This design was run with a modified .lib file in place of the original IHP SG13G2 PDK's. Gate delays, capacitances and power were changed (see the excerpt below), so these are not the results of the original IHP SG13G2. The PDK's .lef, .gds and wire RC files are unchanged.

--- src/rtl/cpu_pkg.sv ---
`default_nettype none
// ============================================================================
//  Module   : cpu_pkg
//  Purpose  : Shared definitions for the instruction-memory loader: the
//             loader state encoding and the width of the word-count header.
//  Ports    : none (package)
//  Revision : 1.0  initial release
// ============================================================================
package cpu_pkg;

  // Word-count header carried in front of the image (two bytes, big-endian).
  localparam int HDR_W = 16;

  typedef enum logic [2:0] {
    IDLE   = 3'd0,
    HDR_HI = 3'd1,
    HDR_LO = 3'd2,
    DATA   = 3'd3,
    WRITE  = 3'd4,
    DONE   = 3'd5,
    ERR    = 3'd6
  } loader_state_e;

endpackage
`default_nettype wire

--- src/rtl/byte_packer.sv ---
`default_nettype none
// ============================================================================
//  Module   : byte_packer
//  Purpose  : Assembles four serial bytes into one 32-bit word, first byte
//             landing in bits 31:24.
//  Ports    : clk        - clock
//             rst        - asynchronous active-low reset
//             clear      - drop any partially assembled word
//             load       - byte_in is taken this cycle
//             byte_in    - incoming byte
//             word       - assembled word (held until the next load/clear)
//             word_full  - the byte taken this cycle completes a word
//  Revision : 1.0  initial release
// ============================================================================
module byte_packer (
  input  logic        clk,
  input  logic        rst,
  input  logic        clear,
  input  logic        load,
  input  logic [7:0]  byte_in,
  output logic [31:0] word,
  output logic        word_full
);

  logic [31:0] shift_q, shift_d;
  logic [1:0]  cnt_q, cnt_d;

  always_comb begin
    shift_d = shift_q;
    cnt_d   = cnt_q;
    if (clear) begin
      shift_d = '0;
      cnt_d   = '0;
    end else if (load) begin
      shift_d = {shift_q[23:0], byte_in};
      cnt_d   = cnt_q + 2'd1;  // wraps to 0 after the fourth byte
    end
  end

  always_ff @(posedge clk or negedge rst) begin
    if (!rst) begin
      shift_q <= '0;
      cnt_q   <= '0;
    end else begin
      shift_q <= shift_d;
      cnt_q   <= cnt_d;
    end
  end

  assign word      = shift_q;
  assign word_full = load && !clear && (cnt_q == 2'd3);

endmodule
`default_nettype wire

--- src/rtl/imem_loader.sv ---
`default_nettype none
// ============================================================================
//  Module   : imem_loader
//  Purpose  : Receives a program image over a byte stream (2-byte big-endian
//             word count followed by 4 bytes per word) and writes it into
//             instruction memory from address 0 while holding the CPU in
//             reset.
//  Ports    : clk         - clock
//             rst         - asynchronous active-low reset
//             start       - level-sampled load request (IDLE/ERR only)
//             byte_in     - serial-link byte
//             byte_valid  - byte_in valid
//             byte_ready  - loader accepts a byte this cycle
//             imem_we     - instruction-memory write strobe
//             imem_addr   - instruction-memory word address
//             imem_wdata  - instruction word
//             cpu_hold    - keep the CPU in reset while high
//             done        - one-cycle pulse on a successful load
//             error       - sticky error flag (bad count or timeout)
//  Revision : 1.0  initial release
// ============================================================================
module imem_loader
  import cpu_pkg::*;
#(
  parameter int ADDR_W  = 12,
  parameter int TIMEOUT = 1000000
) (
  input  logic              clk,
  input  logic              rst,
  input  logic              start,
  input  logic [7:0]        byte_in,
  input  logic              byte_valid,
  output logic              byte_ready,
  output logic              imem_we,
  output logic [ADDR_W-1:0] imem_addr,
  output logic [31:0]       imem_wdata,
  output logic              cpu_hold,
  output logic              done,
  output logic              error
);

  localparam int                TMO_W     = $clog2(TIMEOUT + 1);
  localparam logic [TMO_W-1:0]  TMO_LAST  = TMO_W'(TIMEOUT - 1);
  localparam logic [31:0]       MAX_WORDS = 32'(64'd1 << ADDR_W);

  loader_state_e      state_q, state_d;
  logic [HDR_W-1:0]   count_q, count_d;   // header, then words still to write
  logic [ADDR_W-1:0]  addr_q, addr_d;
  logic [TMO_W-1:0]   tmo_q, tmo_d;
  logic               chk_q, chk_d;       // first DATA cycle: judge the count

  logic               accept;
  logic               tmo_expired;
  logic               packer_clear;
  logic               packer_load;
  logic               word_full;
  logic [31:0]        word;

  assign byte_ready = (state_q == HDR_HI) || (state_q == HDR_LO) ||
                      ((state_q == DATA) && !chk_q);
  assign accept      = byte_valid && byte_ready;
  assign packer_load = accept && (state_q == DATA);
  // The count stays registered for one cycle before it is compared so the
  // 16-bit range check never sits behind the byte_in input path.
  assign tmo_expired = byte_ready && !accept && (tmo_q == TMO_LAST);

  byte_packer u_packer (
    .clk       (clk),
    .rst       (rst),
    .clear     (packer_clear),
    .load      (packer_load),
    .byte_in   (byte_in),
    .word      (word),
    .word_full (word_full)
  );

  always_comb begin
    state_d      = state_q;
    count_d      = count_q;
    addr_d       = addr_q;
    tmo_d        = tmo_q;
    chk_d        = 1'b0;
    packer_clear = 1'b0;

    // Idle-gap counter runs only while a byte is being waited for.
    if (byte_ready) begin
      if (accept) tmo_d = '0;
      else        tmo_d = tmo_q + TMO_W'(1);
    end

    case (state_q)
      IDLE, ERR: begin
        if (start) begin
          state_d      = HDR_HI;
          count_d      = '0;
          addr_d       = '0;
          tmo_d        = '0;
          packer_clear = 1'b1;  // discard bytes of an abandoned word
        end
      end
      HDR_HI: begin
        if (accept) begin
          count_d = {count_q[HDR_W-9:0], byte_in};
          state_d = HDR_LO;
        end
      end
      HDR_LO: begin
        if (accept) begin
          count_d = {count_q[HDR_W-9:0], byte_in};
          state_d = DATA;
          chk_d   = 1'b1;
        end
      end
      DATA: begin
        if (chk_q) begin
          if (count_q == '0)                 state_d = DONE;
          else if (32'(count_q) > MAX_WORDS) state_d = ERR;
        end else if (word_full) begin
          state_d = WRITE;
        end
      end
      WRITE: begin
        // Address may wrap after the last slot; no write follows it.
        addr_d  = addr_q + ADDR_W'(1);
        count_d = count_q - HDR_W'(1);
        state_d = (count_q == HDR_W'(1)) ? DONE : DATA;
      end
      DONE: begin
        state_d = IDLE;
      end
      default: begin
        state_d = IDLE;
      end
    endcase

    if (tmo_expired) begin
      state_d = ERR;
    end
  end

  always_ff @(posedge clk or negedge rst) begin
    if (!rst) begin
      state_q <= IDLE;
      count_q <= '0;
      addr_q  <= '0;
      tmo_q   <= '0;
      chk_q   <= 1'b0;
    end else begin
      state_q <= state_d;
      count_q <= count_d;
      addr_q  <= addr_d;
      tmo_q   <= tmo_d;
      chk_q   <= chk_d;
    end
  end

  assign imem_we    = (state_q == WRITE);
  assign imem_addr  = addr_q;
  assign imem_wdata = word;
  assign done       = (state_q == DONE);
  assign error      = (state_q == ERR);  // ERR is left only through start
  assign cpu_hold   = (state_q != IDLE) && (state_q != DONE);

endmodule
`default_nettype wire
--- config.mk ---
export PLATFORM = ihp-sg13g2
export DESIGN_NAME = imem_loader
export DESIGN_NICKNAME = d
export VERILOG_FILES = /design/src/rtl/cpu_pkg.sv /design/src/rtl/byte_packer.sv /design/src/rtl/imem_loader.sv
export SDC_FILE = /design/constraint.sdc
export NUM_CORES = 1
export LEC_CHECK = 0
export ABC_AREA = 1
export BUFFER_PORTS_ARGS = -buffer_cell sg13g2_buf_2
export CAP_MARGIN = 30
export CORE_MARGIN = 22
export CORE_UTILIZATION = 58
export CTS_CLUSTER_SIZE = 6
export DETAILED_ROUTE_END_ITERATION = 6
export LIB_FILES = /design/modified/sg13g2_stdcell_typ_1p20V_25C.lib
export PLACE_DENSITY = 0.93
export SLEW_MARGIN = 20
export SYNTH_ARGS = -nofsm -noshare
export SYNTH_HDL_FRONTEND = slang
export SYNTH_SLANG_ARGS = --single-unit
--- constraint.sdc ---
create_clock -name clk -period 2.6 [get_ports clk]
set_input_delay 0.13 -clock clk [delete_from_list [all_inputs] [get_ports clk]]
set_output_delay 0.13 -clock clk [all_outputs]
set_load 0.005 [all_outputs]
--- ihp-sg13g2_excerpts/config.mk ---
# Excerpt of ihp-sg13g2/config.mk
# A value set with ?= is a default, which the design's own settings replace.
export DONT_USE_CELLS += \
sg13g2_lgcp_1 \
sg13g2_sighold \
sg13g2_slgcp_1 \
sg13g2_dfrbp_2
export IO_PLACER_V ?= Metal2
export IO_PLACER_H ?= Metal3
export MIN_ROUTING_LAYER    ?= Metal2
export MAX_ROUTING_LAYER    ?= Metal5
--- ihp-sg13g2_excerpts/tech.lef ---
# Excerpt of ihp-sg13g2/lef/sg13g2_tech.lef
LAYER Metal1
  TYPE ROUTING ;
  DIRECTION HORIZONTAL ;
  PITCH 0.42 ;
  WIDTH 0.16 ;
END Metal1
LAYER Metal2
  TYPE ROUTING ;
  DIRECTION VERTICAL ;
  PITCH 0.48 ;
  WIDTH 0.20 ;
END Metal2
LAYER Metal3
  TYPE ROUTING ;
  DIRECTION HORIZONTAL ;
  PITCH 0.42 ;
  WIDTH 0.20 ;
END Metal3
LAYER Metal4
  TYPE ROUTING ;
  DIRECTION VERTICAL ;
  PITCH 0.48 ;
  WIDTH 0.20 ;
END Metal4
LAYER Metal5
  TYPE ROUTING ;
  DIRECTION HORIZONTAL ;
  PITCH 0.42 ;
  WIDTH 0.20 ;
END Metal5
# Excerpt of ihp-sg13g2/lef/sg13g2_stdcell.lef
SITE CoreSite
  CLASS CORE ;
  SIZE 0.48 BY 3.78 ;
END CoreSite
--- ihp-sg13g2_excerpts/setRC.tcl ---
# Excerpt of ihp-sg13g2/setRC.tcl
# Resistance in kohm and capacitance in pF, per um of wire. Final timing uses extracted values instead.
set_layer_rc -layer Metal2 -resistance 2.53519E-03 -capacitance 1.69121E-04
set_layer_rc -layer Metal3 -resistance 1.54329E-03 -capacitance 1.82832E-04
set_layer_rc -layer Metal4 -resistance 6.31424E-04 -capacitance 1.66454E-04
set_layer_rc -layer Metal5 -resistance 6.84051E-04 -capacitance 8.57431E-05
set_wire_rc -signal -resistance 2.07259E-03 -capacitance 1.73072E-04
set_wire_rc -clock -resistance 2.48603E-03 -capacitance 1.44812E-04
--- ihp-sg13g2_excerpts/modified/cells.lib ---
/* Modified .lib (not the original IHP SG13G2 values) */
/* An excerpt, not the whole library; the values are the modified ones that the flow read. It holds,
   for a selection of cell families, the type with the most total area after synthesis. It also
   covers part of the worst setup path after synthesis. Some of that path's arcs have their delay
   table, with only the index points near the path's slews and loads. The other tables are samples,
   cut to their first index points. Other cells, attributes and tables are omitted. */
/* /design/modified/sg13g2_stdcell_typ_1p20V_25C.lib (modified) */
library (sg13g2_stdcell_typ_1p20V_25C) {
  delay_model : table_lookup;
  capacitive_load_unit (1,pf);
  leakage_power_unit : "1pW";
  time_unit : "1ns";
  voltage_unit : "1V";
  nom_voltage : 1.2;
  power_lut_template (POWER_7x7ds1) {
    variable_1 : input_transition_time;
    variable_2 : total_output_net_capacitance;
  }
  lu_table_template (TIMING_DELAY_7x7ds1) {
    variable_1 : input_net_transition;
    variable_2 : total_output_net_capacitance;
  }
  power_lut_template (passive_POWER_7x1ds1) {
    variable_1 : input_transition_time;
  }
  cell (sg13g2_a21oi_1) {
    area : 9.072;
    cell_leakage_power : 201.48;
    pin (Y) {
      direction : "output";
      function : "!((A1*A2)+B1)";
      max_capacitance : 0.3;
      timing () {
        related_pin : "A1";
        timing_sense : negative_unate;
        timing_type : combinational;
        cell_rise (TIMING_DELAY_7x7ds1) {
          index_1 ("0.0186, 0.0966");
          index_2 ("0.001, 0.0234");
          values ( \
            "0.0600451, 0.22874", \
            "0.0929892, 0.270287" \
          );
        }
      }
    }
    pin (A1) {
      direction : "input";
      capacitance : 0.00334545;
      rise_capacitance : 0.00331437;
      fall_capacitance : 0.00337653;
    }
    pin (A2) {
      direction : "input";
      capacitance : 0.00338493;
      rise_capacitance : 0.00343636;
      fall_capacitance : 0.00333351;
    }
    pin (B1) {
      direction : "input";
      capacitance : 0.0031949;
      rise_capacitance : 0.00327317;
      fall_capacitance : 0.00311665;
    }
  }
  cell (sg13g2_and3_1) {
    area : 12.7008;
    cell_leakage_power : 215.593;
    pin (X) {
      direction : "output";
      function : "(A*B*C)";
      max_capacitance : 0.3;
      timing () {
        related_pin : "A";
        timing_sense : positive_unate;
        timing_type : combinational;
        cell_rise (TIMING_DELAY_7x7ds1) {
          index_1 ("0.0186, 0.0966");
          index_2 ("0.001, 0.0234");
          values ( \
            "0.125861, 0.231711", \
            "0.17038, 0.276945" \
          );
        }
      }
    }
    pin (A) {
      direction : "input";
      capacitance : 0.00284001;
      rise_capacitance : 0.00283203;
      fall_capacitance : 0.00284797;
    }
    pin (B) {
      direction : "input";
      capacitance : 0.00281614;
      rise_capacitance : 0.00286331;
      fall_capacitance : 0.00276896;
    }
    pin (C) {
      direction : "input";
      capacitance : 0.00282518;
      rise_capacitance : 0.0028858;
      fall_capacitance : 0.00276455;
    }
  }
  cell (sg13g2_buf_1) {
    area : 7.2576;
    cell_leakage_power : 212.912;
    pin (X) {
      direction : "output";
      function : "A";
      max_capacitance : 0.3;
    }
    pin (A) {
      direction : "input";
      capacitance : 0.00258026;
      rise_capacitance : 0.00261371;
      fall_capacitance : 0.00254682;
    }
  }
  cell (sg13g2_buf_4) {
    area : 14.5152;
    pin (X) {
      direction : "output";
      function : "A";
      max_capacitance : 1.2;
      timing () {
        related_pin : "A";
        timing_sense : positive_unate;
        timing_type : combinational;
        cell_fall (TIMING_DELAY_7x7ds1) {
          index_1 ("0.0186, 0.0966, 0.174");
          index_2 ("0.001, 0.0936, 0.156");
          values ( \
            "0.0843002, 0.170972, 0.21878", \
            "0.134791, 0.222824, 0.270844", \
            "0.168109, 0.258958, 0.306935" \
          );
        }
      }
    }
    pin (A) {
      direction : "input";
      capacitance : 0.00422045;
      rise_capacitance : 0.00439949;
      fall_capacitance : 0.00404143;
    }
  }
  cell (sg13g2_dfrbpq_1) {
    area : 48.9888;
    cell_leakage_power : 1245.66;
    pin (Q) {
      direction : "output";
      function : "IQ";
      max_capacitance : 0.3;
      timing () {
        related_pin : "CLK";
        timing_sense : non_unate;
        timing_type : rising_edge;
        cell_rise (TIMING_DELAY_7x7ds1) {
          index_1 ("0.0186, 0.0966");
          index_2 ("0.001, 0.0234, 0.039, 0.0648");
          values ( \
            "0.186011, 0.263652, 0.315198, 0.400723", \
            "0.230721, 0.309045, 0.360729, 0.445829" \
          );
        }
      }
    }
    pin (CLK) {
      direction : "input";
      capacitance : 0.00240962;
      rise_capacitance : 0.00258333;
      fall_capacitance : 0.00220696;
      internal_power () {
        rise_power (passive_POWER_7x1ds1) {
          index_1 ("0.0186, 0.0966");
          values ( \
            "0.013919, 0.0134322" \
          );
        }
      }
    }
    pin (D) {
      direction : "input";
      capacitance : 0.00123507;
      rise_capacitance : 0.00122629;
      fall_capacitance : 0.00124386;
    }
    pin (RESET_B) {
      direction : "input";
      capacitance : 0.00442539;
      rise_capacitance : 0.00443403;
      fall_capacitance : 0.00441819;
    }
    ff (IQ,IQN) {
      clear : "RESET_B'";
      clocked_on : "CLK";
      next_state : "D";
    }
  }
  cell (sg13g2_inv_1) {
    area : 5.4432;
    cell_leakage_power : 91.3546;
    pin (Y) {
      direction : "output";
      function : "!(A)";
      max_capacitance : 0.3;
      internal_power () {
        related_pin : "A";
        rise_power (POWER_7x7ds1) {
          index_1 ("0.0186, 0.0966, 0.174");
          index_2 ("0.001, 0.0234");
          values ( \
            "0.00259641, 0.00333883", \
            "0.00259564, 0.00292555", \
            "0.00290939, 0.00283031" \
          );
        }
      }
    }
    pin (A) {
      direction : "input";
      capacitance : 0.00232263;
      rise_capacitance : 0.00236455;
      fall_capacitance : 0.00228073;
    }
  }
  cell (sg13g2_inv_2) {
    area : 7.2576;
    pin (Y) {
      direction : "output";
      function : "!(A)";
      max_capacitance : 0.6;
      timing () {
        related_pin : "A";
        timing_sense : negative_unate;
        timing_type : combinational;
        cell_rise (TIMING_DELAY_7x7ds1) {
          index_1 ("0.0186, 0.0966, 0.174, 0.3294");
          index_2 ("0.001, 0.0468, 0.078");
          values ( \
            "0.0261074, 0.123081, 0.186222", \
            "0.0491487, 0.185005, 0.250678", \
            "0.0603367, 0.233753, 0.307307", \
            "0.0736925, 0.309647, 0.402312" \
          );
        }
      }
    }
    pin (A) {
      direction : "input";
      capacitance : 0.00459665;
      rise_capacitance : 0.00467888;
      fall_capacitance : 0.00451441;
    }
  }
  cell (sg13g2_mux2_1) {
    area : 18.144;
    cell_leakage_power : 571.506;
    pin (X) {
      direction : "output";
      function : "(!S*A0)+(S*A1)";
      max_capacitance : 0.3;
      timing () {
        related_pin : "A0";
        timing_sense : positive_unate;
        timing_type : combinational;
        cell_rise (TIMING_DELAY_7x7ds1) {
          index_1 ("0.0186, 0.0966, 0.174");
          index_2 ("0.001, 0.0234");
          values ( \
            "0.136862, 0.2592", \
            "0.198384, 0.321299", \
            "0.240249, 0.364711" \
          );
        }
      }
    }
    pin (A0) {
      direction : "input";
      capacitance : 0.00319763;
      rise_capacitance : 0.00324646;
      fall_capacitance : 0.00314879;
    }
    pin (A1) {
      direction : "input";
      capacitance : 0.0033173;
      rise_capacitance : 0.00336594;
      fall_capacitance : 0.00326867;
    }
    pin (S) {
      direction : "input";
      capacitance : 0.00580786;
      rise_capacitance : 0.00586108;
      fall_capacitance : 0.00575463;
    }
  }
  cell (sg13g2_nand2_1) {
    area : 7.2576;
    cell_leakage_power : 185.24;
    pin (Y) {
      direction : "output";
      function : "!(A*B)";
      max_capacitance : 0.3;
      internal_power () {
        related_pin : "B";
        rise_power (POWER_7x7ds1) {
          index_1 ("0.0186, 0.0966");
          index_2 ("0.001, 0.0234, 0.039");
          values ( \
            "0.00199488, 0.00214576, 0.00212052", \
            "0.00183887, 0.00200654, 0.00201186" \
          );
        }
      }
    }
    pin (A) {
      direction : "input";
      capacitance : 0.00230874;
      rise_capacitance : 0.00234211;
      fall_capacitance : 0.00227538;
    }
    pin (B) {
      direction : "input";
      capacitance : 0.0023825;
      rise_capacitance : 0.00247682;
      fall_capacitance : 0.00228816;
    }
  }
  cell (sg13g2_nand3_1) {
    area : 9.072;
    pin (Y) {
      direction : "output";
      function : "!(A*B*C)";
      max_capacitance : 0.3;
      timing () {
        related_pin : "A";
        timing_sense : negative_unate;
        timing_type : combinational;
        cell_fall (TIMING_DELAY_7x7ds1) {
          index_1 ("0.0186, 0.0966, 0.174");
          index_2 ("0.001, 0.0234");
          values ( \
            "0.0461261, 0.189255", \
            "0.0728916, 0.227935", \
            "0.0899149, 0.264945" \
          );
        }
      }
    }
    pin (A) {
      direction : "input";
      capacitance : 0.00230382;
      rise_capacitance : 0.00233259;
      fall_capacitance : 0.00227504;
    }
    pin (B) {
      direction : "input";
      capacitance : 0.00240759;
      rise_capacitance : 0.00249193;
      fall_capacitance : 0.00232326;
    }
    pin (C) {
      direction : "input";
      capacitance : 0.00238334;
      rise_capacitance : 0.0024802;
      fall_capacitance : 0.00228647;
    }
  }
  cell (sg13g2_nor2_1) {
    area : 7.2576;
    cell_leakage_power : 159.213;
    pin (Y) {
      direction : "output";
      function : "!(A+B)";
      max_capacitance : 0.3;
    }
    pin (A) {
      direction : "input";
      capacitance : 0.00304068;
      rise_capacitance : 0.00301218;
      fall_capacitance : 0.00306918;
    }
    pin (B) {
      direction : "input";
      capacitance : 0.00291906;
      rise_capacitance : 0.00299277;
      fall_capacitance : 0.00284534;
    }
  }
  cell (sg13g2_nor2_2) {
    area : 10.8864;
    pin (Y) {
      direction : "output";
      function : "!(A+B)";
      max_capacitance : 0.3;
      timing () {
        related_pin : "B";
        timing_sense : negative_unate;
        timing_type : combinational;
        cell_rise (TIMING_DELAY_7x7ds1) {
          index_1 ("0.0966, 0.174, 0.3294");
          index_2 ("0.001, 0.0234, 0.039");
          values ( \
            "0.0763457, 0.197198, 0.266289", \
            "0.0919761, 0.239187, 0.314389", \
            "0.113653, 0.303396, 0.394697" \
          );
        }
      }
    }
    pin (A) {
      direction : "input";
      capacitance : 0.00580332;
      rise_capacitance : 0.0057576;
      fall_capacitance : 0.00584904;
    }
    pin (B) {
      direction : "input";
      capacitance : 0.00560432;
      rise_capacitance : 0.00575112;
      fall_capacitance : 0.00545751;
    }
  }
  cell (sg13g2_o21ai_1) {
    area : 9.072;
    cell_leakage_power : 173.497;
    pin (Y) {
      direction : "output";
      function : "!((A1+A2)*B1)";
      max_capacitance : 0.3;
      timing () {
        related_pin : "A1";
        timing_sense : negative_unate;
        timing_type : combinational;
        cell_rise (TIMING_DELAY_7x7ds1) {
          index_1 ("0.0186, 0.0966, 0.174");
          index_2 ("0.001, 0.0234, 0.039");
          values ( \
            "0.0969202, 0.324259, 0.479927", \
            "0.138255, 0.371246, 0.527324", \
            "0.165132, 0.411459, 0.568109" \
          );
        }
      }
    }
    pin (A1) {
      direction : "input";
      capacitance : 0.00360756;
      rise_capacitance : 0.00370667;
      fall_capacitance : 0.00350844;
    }
    pin (A2) {
      direction : "input";
      capacitance : 0.00357444;
      rise_capacitance : 0.00377447;
      fall_capacitance : 0.00337442;
    }
    pin (B1) {
      direction : "input";
      capacitance : 0.0034343;
      rise_capacitance : 0.00353059;
      fall_capacitance : 0.00333801;
    }
  }
  cell (sg13g2_or2_1) {
    area : 9.072;
    cell_leakage_power : 260.812;
    pin (X) {
      direction : "output";
      function : "(A+B)";
      max_capacitance : 0.3;
      timing () {
        related_pin : "A";
        timing_sense : positive_unate;
        timing_type : combinational;
        cell_rise (TIMING_DELAY_7x7ds1) {
          index_1 ("0.0186, 0.0966, 0.174");
          index_2 ("0.001, 0.0234");
          values ( \
            "0.0597487, 0.129681", \
            "0.0991422, 0.16963", \
            "0.124547, 0.195956" \
          );
        }
      }
    }
    pin (A) {
      direction : "input";
      capacitance : 0.00264156;
      rise_capacitance : 0.00263145;
      fall_capacitance : 0.00265166;
    }
    pin (B) {
      direction : "input";
      capacitance : 0.00245792;
      rise_capacitance : 0.00251339;
      fall_capacitance : 0.00240244;
    }
  }
  cell (sg13g2_xnor2_1) {
    area : 14.5152;
    cell_leakage_power : 446.016;
    pin (Y) {
      direction : "output";
      function : "!(A^B)";
      max_capacitance : 0.3;
      timing () {
        related_pin : "A";
        timing_sense : non_unate;
        timing_type : combinational;
        cell_rise (TIMING_DELAY_7x7ds1) {
          index_1 ("0.0186, 0.0966, 0.174");
          index_2 ("0.001, 0.0234, 0.039");
          values ( \
            "0.0794183, 0.272166, 0.403467", \
            "0.119629, 0.319131, 0.450963", \
            "0.144609, 0.359696, 0.492667" \
          );
        }
      }
    }
    pin (A) {
      direction : "input";
      capacitance : 0.00567801;
      rise_capacitance : 0.00571153;
      fall_capacitance : 0.00564449;
    }
    pin (B) {
      direction : "input";
      capacitance : 0.00513919;
      rise_capacitance : 0.00516071;
      fall_capacitance : 0.00511768;
    }
  }
}
The following results are with the modified .lib, not the original.
# Word level (Yosys, flattened, before mapping)
# Cells that the tools add are included.
dict set report word_totals {
  register_bits 86
  in_bits 12
  elab_cells 80
}
dict set report classes {
  add_sub_neg 4
  n_lt_le_gt_ge 1
  n_eq_ne 17
  mux 27
  n_reduce_logical 24
}
# cell count
set ops {}
lappend ops {{$mux 20} 4}
lappend ops {{$mux 32} 2}
lappend ops {{$pmux 16 s3} 1}
lappend ops {{$mux 16} 2}
lappend ops {{$mux 3} 9}
lappend ops {{$pmux 12 s2} 1}
lappend ops {{$add 20x1->20 const B} 1}
lappend ops {{$eq 20x20->1 const B} 1}
lappend ops {{$eq 16x1->1 const B} 1}
lappend ops {{$gt 16x13->1 const B} 1}
lappend ops {{$logic_not 16->1} 1}
lappend ops {{$sub 16x1->16 const B} 1}
lappend ops {{$pmux 3 s5} 1}
lappend ops {{$add 12x1->12 const B} 1}
lappend ops {{$mux 12} 1}
lappend ops {{$ne 3x3->1 const B} 4}
lappend ops {{$eq 3x3->1 const B} 3}
lappend ops {{$logic_and 1x1->1} 8}
lappend ops {{$eq 3x2->1 const B} 2}
lappend ops {{$reduce_bool 3->1} 2}
lappend ops {{$ne 5x3->1 const B} 1}
lappend ops {{$reduce_and 5->1} 1}
lappend ops {{$mux 1} 4}
lappend ops {{$mux 2} 2}
lappend ops {{other kinds (13)} 18}

# Logic depth before layout (Yosys ltp)
dict set report depth {
  depth_word 11
  ltp_mapped 16
  depth_no_buf 16
}

# Modules after synthesis
# From an unflattened synthesis, not the netlist that was laid out.
dict set report hier_totals {
  hier_cells 565
  hier_area_um2 7966.8
}
# module instances cells_per_inst area_each_um2 seq_area_each_um2
set modules_own_cells {}
lappend modules_own_cells {imem_loader 1 414 5424.8 2547.4}
lappend modules_own_cells {byte_packer 1 151 2542.0 1665.6}

# Worst setup path after synthesis
# OpenSTA, ideal clock, no wires.
dict set report synth_path {
  path_kind {reg-to-reg}
  from {register state_q[0]}
  to {register tmo_q[14]}
  setup_ns 0.141
  arrival_time_ns 1.788
  required_time_ns 2.459
  setup_slack_ns 0.670
  stages_incl_launch_ff 16
  n_path_buf 1
  period_less_slack_ns 1.930
  path_cell_list {dfrbpq_1 -> inv_8 -> nand2_2 -> nand3_1 -> buf_4 -> nand2_2 -> nand4_1 -> inv_2 -> nand4_1 -> nor2_2 -> nand4_1 -> nor2_2 -> inv_1 -> nand2_1 -> nand3_1 -> inv_2}
}
dict set report synth_between {
  elab_chain_cells 8
}
# element line_no
set synth_lines {}
lappend synth_lines {{start, declared} imem_loader.sv:46} ;# loader_state_e state_q, state_d;
lappend synth_lines {{start signal, assigned} imem_loader.sv:149} ;# state_q <= state_d;
lappend synth_lines {{$eq 3x1->1, or another cell as far along} imem_loader.sv:59} ;# assign byte_ready = (state_q == HDR_HI) || (state_q == HDR_LO) ||
lappend synth_lines {{$logic_or 1x1->1 or $logic_and 1x1->1 (tied branches)} {imem_loader.sv:59, imem_loader.sv:60}}
lappend synth_lines {{$logic_or 1x1->1 *} imem_loader.sv:59}
lappend synth_lines {{net byte_ready} imem_loader.sv:33} ;# output logic byte_ready,
lappend synth_lines {{$logic_and 1x1->1} imem_loader.sv:61} ;# assign accept = byte_valid && byte_ready;
lappend synth_lines {{$mux 20} imem_loader.sv:87} ;# if (accept) tmo_d = '0;
lappend synth_lines {{$mux 20 *} imem_loader.sv:86} ;# if (byte_ready) begin
lappend synth_lines {{$mux 20} imem_loader.sv:93} ;# if (start) begin
lappend synth_lines {{$mux 20 *} imem_loader.sv:91} ;# case (state_q)
lappend synth_lines {{net tmo_d[14]} imem_loader.sv:49} ;# logic [TMO_W-1:0] tmo_q, tmo_d;
lappend synth_lines {{end signal, assigned} imem_loader.sv:152} ;# tmo_q <= tmo_d;
lappend synth_lines {{end, declared} imem_loader.sv:49}
# The timed path passes the listed nets; every way through them passes the cells marked *.
# A chain may end at the register's enable or synchronous reset.

# Worst setup path in the final report
dict set report layout_path {
  from {register state_q[0]}
  to {register tmo_q[15]}
}
dict set report layout_between {
  elab_chain_cells 8
}
# element line_no
set layout_lines {}
lappend layout_lines {{$eq 3x1->1, or another cell as far along} imem_loader.sv:59}
lappend layout_lines {{$logic_or 1x1->1 or $logic_and 1x1->1 (tied branches)} {imem_loader.sv:59, imem_loader.sv:60}}
lappend layout_lines {{$logic_or 1x1->1} imem_loader.sv:59}
lappend layout_lines {{$logic_and 1x1->1} imem_loader.sv:61}
lappend layout_lines {{$mux 20} imem_loader.sv:87}
lappend layout_lines {{$mux 20} imem_loader.sv:86}
lappend layout_lines {{$mux 20} imem_loader.sv:93}
lappend layout_lines {{$mux 20 *} imem_loader.sv:91}
lappend layout_lines {{net tmo_d[15]} imem_loader.sv:49}
# Marked as above.

# The excerpt's cells in the synthesized netlist
# cell count total_area_um2
set synth_cells_by_type {}
lappend synth_cells_by_type {dfrbpq_1 86 4213.0}
lappend synth_cells_by_type {nand2_1 103 747.5}
lappend synth_cells_by_type {inv_1 120 653.2}
lappend synth_cells_by_type {o21ai_1 60 544.3}
lappend synth_cells_by_type {nand3_1 42 381.0}
lappend synth_cells_by_type {a21oi_1 17 154.2}
lappend synth_cells_by_type {buf_1 16 116.1}
lappend synth_cells_by_type {nor2_1 10 72.6}
lappend synth_cells_by_type {nor2_2 4 43.5}
lappend synth_cells_by_type {xnor2_1 3 43.5}
lappend synth_cells_by_type {buf_4 2 29.0}
lappend synth_cells_by_type {inv_2 3 21.8}
lappend synth_cells_by_type {mux2_1 1 18.1}
lappend synth_cells_by_type {or2_1 2 18.1}
lappend synth_cells_by_type {and3_1 1 12.7}
lappend synth_cells_by_type {{types not in the excerpt (12)} 68 747.2}
lappend synth_cells_by_type {total 538 7816.1}

# Worst setup path after synthesis, arc by arc
# OpenSTA, ideal clock, no wires.
dict set report synth_launch {
  path_kind {reg-to-reg}
  launch_clock_arrival_ns 0.0000
}
# cell arc edge_in_out in_slew_ns load_pF arc_delay_ns t_out_ns
set synth_arcs {}
lappend synth_arcs {dfrbpq_1 {CLK to Q} {rise to rise} 0.0000 0.0270 0.2648 0.2648}
lappend synth_arcs {inv_8 {A to Y} {rise to fall} 0.1399 0.0187 0.0657 0.3305}
lappend synth_arcs {nand2_2 {B to Y} {fall to rise} 0.0467 0.0047 0.0411 0.3716}
lappend synth_arcs {nand3_1 {A to Y} {rise to fall} 0.0298 0.0040 0.0696 0.4412}
lappend synth_arcs {buf_4 {A to X} {fall to fall} 0.0657 0.0124 0.1255 0.5668}
lappend synth_arcs {nand2_2 {B to Y} {fall to rise} 0.0354 0.0214 0.0639 0.6307}
lappend synth_arcs {nand4_1 {A to Y} {rise to fall} 0.0763 0.0097 0.1554 0.7860}
lappend synth_arcs {inv_2 {A to Y} {fall to rise} 0.1541 0.0061 0.0757 0.8617}
lappend synth_arcs {nand4_1 {A to Y} {rise to fall} 0.0623 0.0123 0.1727 1.0344}
lappend synth_arcs {nor2_2 {B to Y} {fall to rise} 0.1808 0.0085 0.1426 1.1770}
lappend synth_arcs {nand4_1 {A to Y} {rise to fall} 0.1179 0.0101 0.1736 1.3505}
lappend synth_arcs {nor2_2 {B to Y} {fall to rise} 0.1633 0.0162 0.1874 1.5380}
lappend synth_arcs {inv_1 {A to Y} {rise to fall} 0.1581 0.0046 0.0928 1.6307}
lappend synth_arcs {nand2_1 {A to Y} {fall to rise} 0.0656 0.0023 0.0420 1.6727}
lappend synth_arcs {nand3_1 {A to Y} {rise to fall} 0.0337 0.0045 0.0741 1.7468}
lappend synth_arcs {inv_2 {A to Y} {fall to rise} 0.0690 0.0012 0.0416 1.7884}
dict set report synth_capture {
  arrival_time_ns 1.7884
  required_time_ns 2.4587
  setup_slack_ns 0.6703
}

The following results are with the modified .lib, not the original.
==> results.cfg <==
[synth]
synth_most_common_cell = inv_1
netlist_instances = 538
syn-cell-area_mm2 = 0.00782
synth_area_per_cell_um2 = 14.5
yosys_warnings = 1
ys_ff_latch = 86
synth.top_cell.area_share_pct = 53.9
yosysSeqAreaShare_pct = 53.9
synthFlopType = dfrbpq_1
syn-num-nets = 550
synth_common_cells = 120 x inv_1, 103 x nand2_1, 86 x dfrbpq_1
synth_top_cell_by_area = dfrbpq_1
synth.distinct_cells = 27
synth_area_leaders = dfrbpq_1 54%, nand2_1 9.6%, inv_1 8.4%

[timing]
setup-violations-final = 0
finalClockSkew_ns = 0.00774
drv_slew = 0
finalCritPeriodShare_pct = 94.9
rsz0062_at_grt = true
worst_slew_pin_slew_ns = 0.422
drv_fanout = 1
fin_crit_ns = 2.47
slew_headroom_pct = 83.2
clock.fmax_mhz = 405
hold_violations = 0
fin_ws_ns = 0.132

[power]
internal_power_uw = 4560
comb_power_share_pct = 26.6
leakage_uw = 0.569
clkPwrFrac_pct = 22.9
peakVddDrop_v = 0.0107
power_uw = 5860
p_sw_share_pct = 22.1
p_switching_uw = 1300
cellPowerDensity_mw_per_mm2 = 644
pwr-share-seq_pct = 50.6

[final_layout]
area_growth_pct = 16.5
drive_gt1_share_pct = 14.6
fin_cells = 651
nets = 655
post-route-cell-area_mm2 = 0.00911
antenna_cells = 0
fillCellCount = 601
multi_input_comb_area_mm2 = 0.00275
ff_latch_area_mm2 = 0.00421

[place]
pre_cts_slack_ns = 0.245
dp_cells = 611
place_congestion = 0.570
post_dp_cell_area_mm2 = 0.00845
io_buffers = 60
dp_hpwl_mm = 11.7

[critical_path]
rrSetupSlack_ns = 0.13
cp.arrival_ns = 2.83
cp.required_ns = 2.96
crit_path_end_kind = flip-flop
crit_fanout = 8
startpoint_type = flip-flop
path_class = flip-flop to flip-flop

[detailed_routing]
wl_mm = 15.5
ant_nets = 0
avgViaCountPerCell = 6.15
drt_iter0_drc = 332
drt_first_pass_iters = 5
via_count = 4003
wl_per_cell_um = 23.9
drc = 0

[grt]
grt_pass1_wl_mm = 24.8
grt-ovfl-total = 0
grt_use_total_pct = 8.33
grt_pass1_vias = 3906
antenna_found_initial = 0
grt_max_degree = 17

[floorplan]
ios = 61
die_area_mm2 = 0.0256
core-area_mm2 = 0.0131
fp.dieH_um = 160
rows = 30
tapCellCount = 0
fp.dieW_um = 160
start_util_pct = 59.6

[cts]
cts_buffer_depth = 2
h-tree-depth = 4
clk_latency_ns = 0.50
cts-buffers-inserted = 17
path_clk_slew_ns = 0.05
cts-root-buf = buf_4
cts_sinks = 86
cts_tree = built
cts_resized = 0

[flow_run]
maxCapViolCount = 0

[run_status]
violations = max-fanout violations
status = finished, violations left

[hold_path]
min_path_type = flip-flop to flip-flop
-- flip-flops by register name, indices dropped and copies added, names as in the netlist --
name and count:
u_packer.word 32, tmo_q 20, count_q 16, imem_addr 12
state_q 3, u_packer.cnt_q 2, chk_q 1
-- final timing paths --
path | start | endpoint | cells after the start
worst max-delay path | state_q[0] | tmo_q[15] | 15
worst min-delay path | count_q[8] | count_q[8] | 2
worst max register to register | state_q[0] | tmo_q[15] | 15
worst min register to register | count_q[8] | count_q[8] | 2
max in group asynchronous | rst | u_packer.word[20] | 5
min in group asynchronous | rst | imem_addr[5] | 2
-- routing by layer --
layer   wire (µm)  share of wire [%]  track usage, %
Metal2       8080                 52            21.7
Metal3       6510                 42            12.2
Metal4        958                6.2           0.620
Metal5          0                  0               0
-- repair_timing --
action / in CTS / in global routing
setup endpoints to repair: 0 / 2
endpoints found under the hold margin: 21 / 0
hold buffers: 11 / 0
setup buffers: 0 / 2
-- critical path: stages, from the launching register on --
cell and delay [ns]:
dfrbpq_1 0.31, inv_8 0.08, nand2_2 0.05, nand3_1 0.20
nand2_2 0.15, nand4_1 0.21, inv_2 0.09, nand4_1 0.22
nor2_2 0.18, nand4_1 0.22, nor2_2 0.22, buf_2 0.18
nand2_2 0.06, nand2_1 0.04, nand3_1 0.07, inv_1 0.06
-- logic make-up after synthesis --
| group | share of synthesized area [%] |
|---|---|
| buffers and inverters | 10.9 |
| xor gates and xnor gates | 0.557 |
| DFF | 53.9 |
| AOI/OAI and AO/OA | 12.5 |
| muxes | 0.232 |
| and+or+nand+nor | 21.9 |
-- area by class of cell --
type	instances	area share (%)
inverter	125	7.73
timing repair buffer	104	10.7
sequential	86	46.3
multi-input combinational	309	30.2
clock buffer	27	5.10
-- power by group through the flow --
stage / Combinational [µW] / Clock, µW / Sequential, µW
3_3_place_gp: 1450 / 0 / 2990
3_5_place_dp: 1500 / 0 / 3000
2_1_floorplan: 1050 / 0 / 2960
5_1_grt: 1710 / 1400 / 2990
6_report: 1560 / 1340 / 2960
4_1_cts: 1540 / 1350 / 2960
-- per-stage QoR --
step | hold slack, ns | setup TNS [ns] | utilization (%)
after floorplan | 0.242 | 0 | -
after global placement | 0.340 | 0 | 64.4
after detailed placement | 0.342 | 0 | 64.4
after CTS | 0.360 | 0 | 69.3
after global routing | 0.364 | -0.0321 | 69.4
final | 0.361 | 0 | 69.4
-- cell usage in the layout (no fill, tap or decap), types with 4 or more instances in the layout --
cell	instances
a21o_1	9
nor2_1	10
a221oi_1	4
a22oi_1	10
buf_8	16
nor3_1	5
dlygate4sd3_1	11
nand2b_1	11
buf_1	38
nand4_1	15
nor4_1	5
dfrbpq_1	86
nand2_1	103
nor2_2	4
a21oi_1	17
inv_1	120
nand3_1	42
buf_2	65
o21ai_1	60
Power figures use the tool's default switching activity.
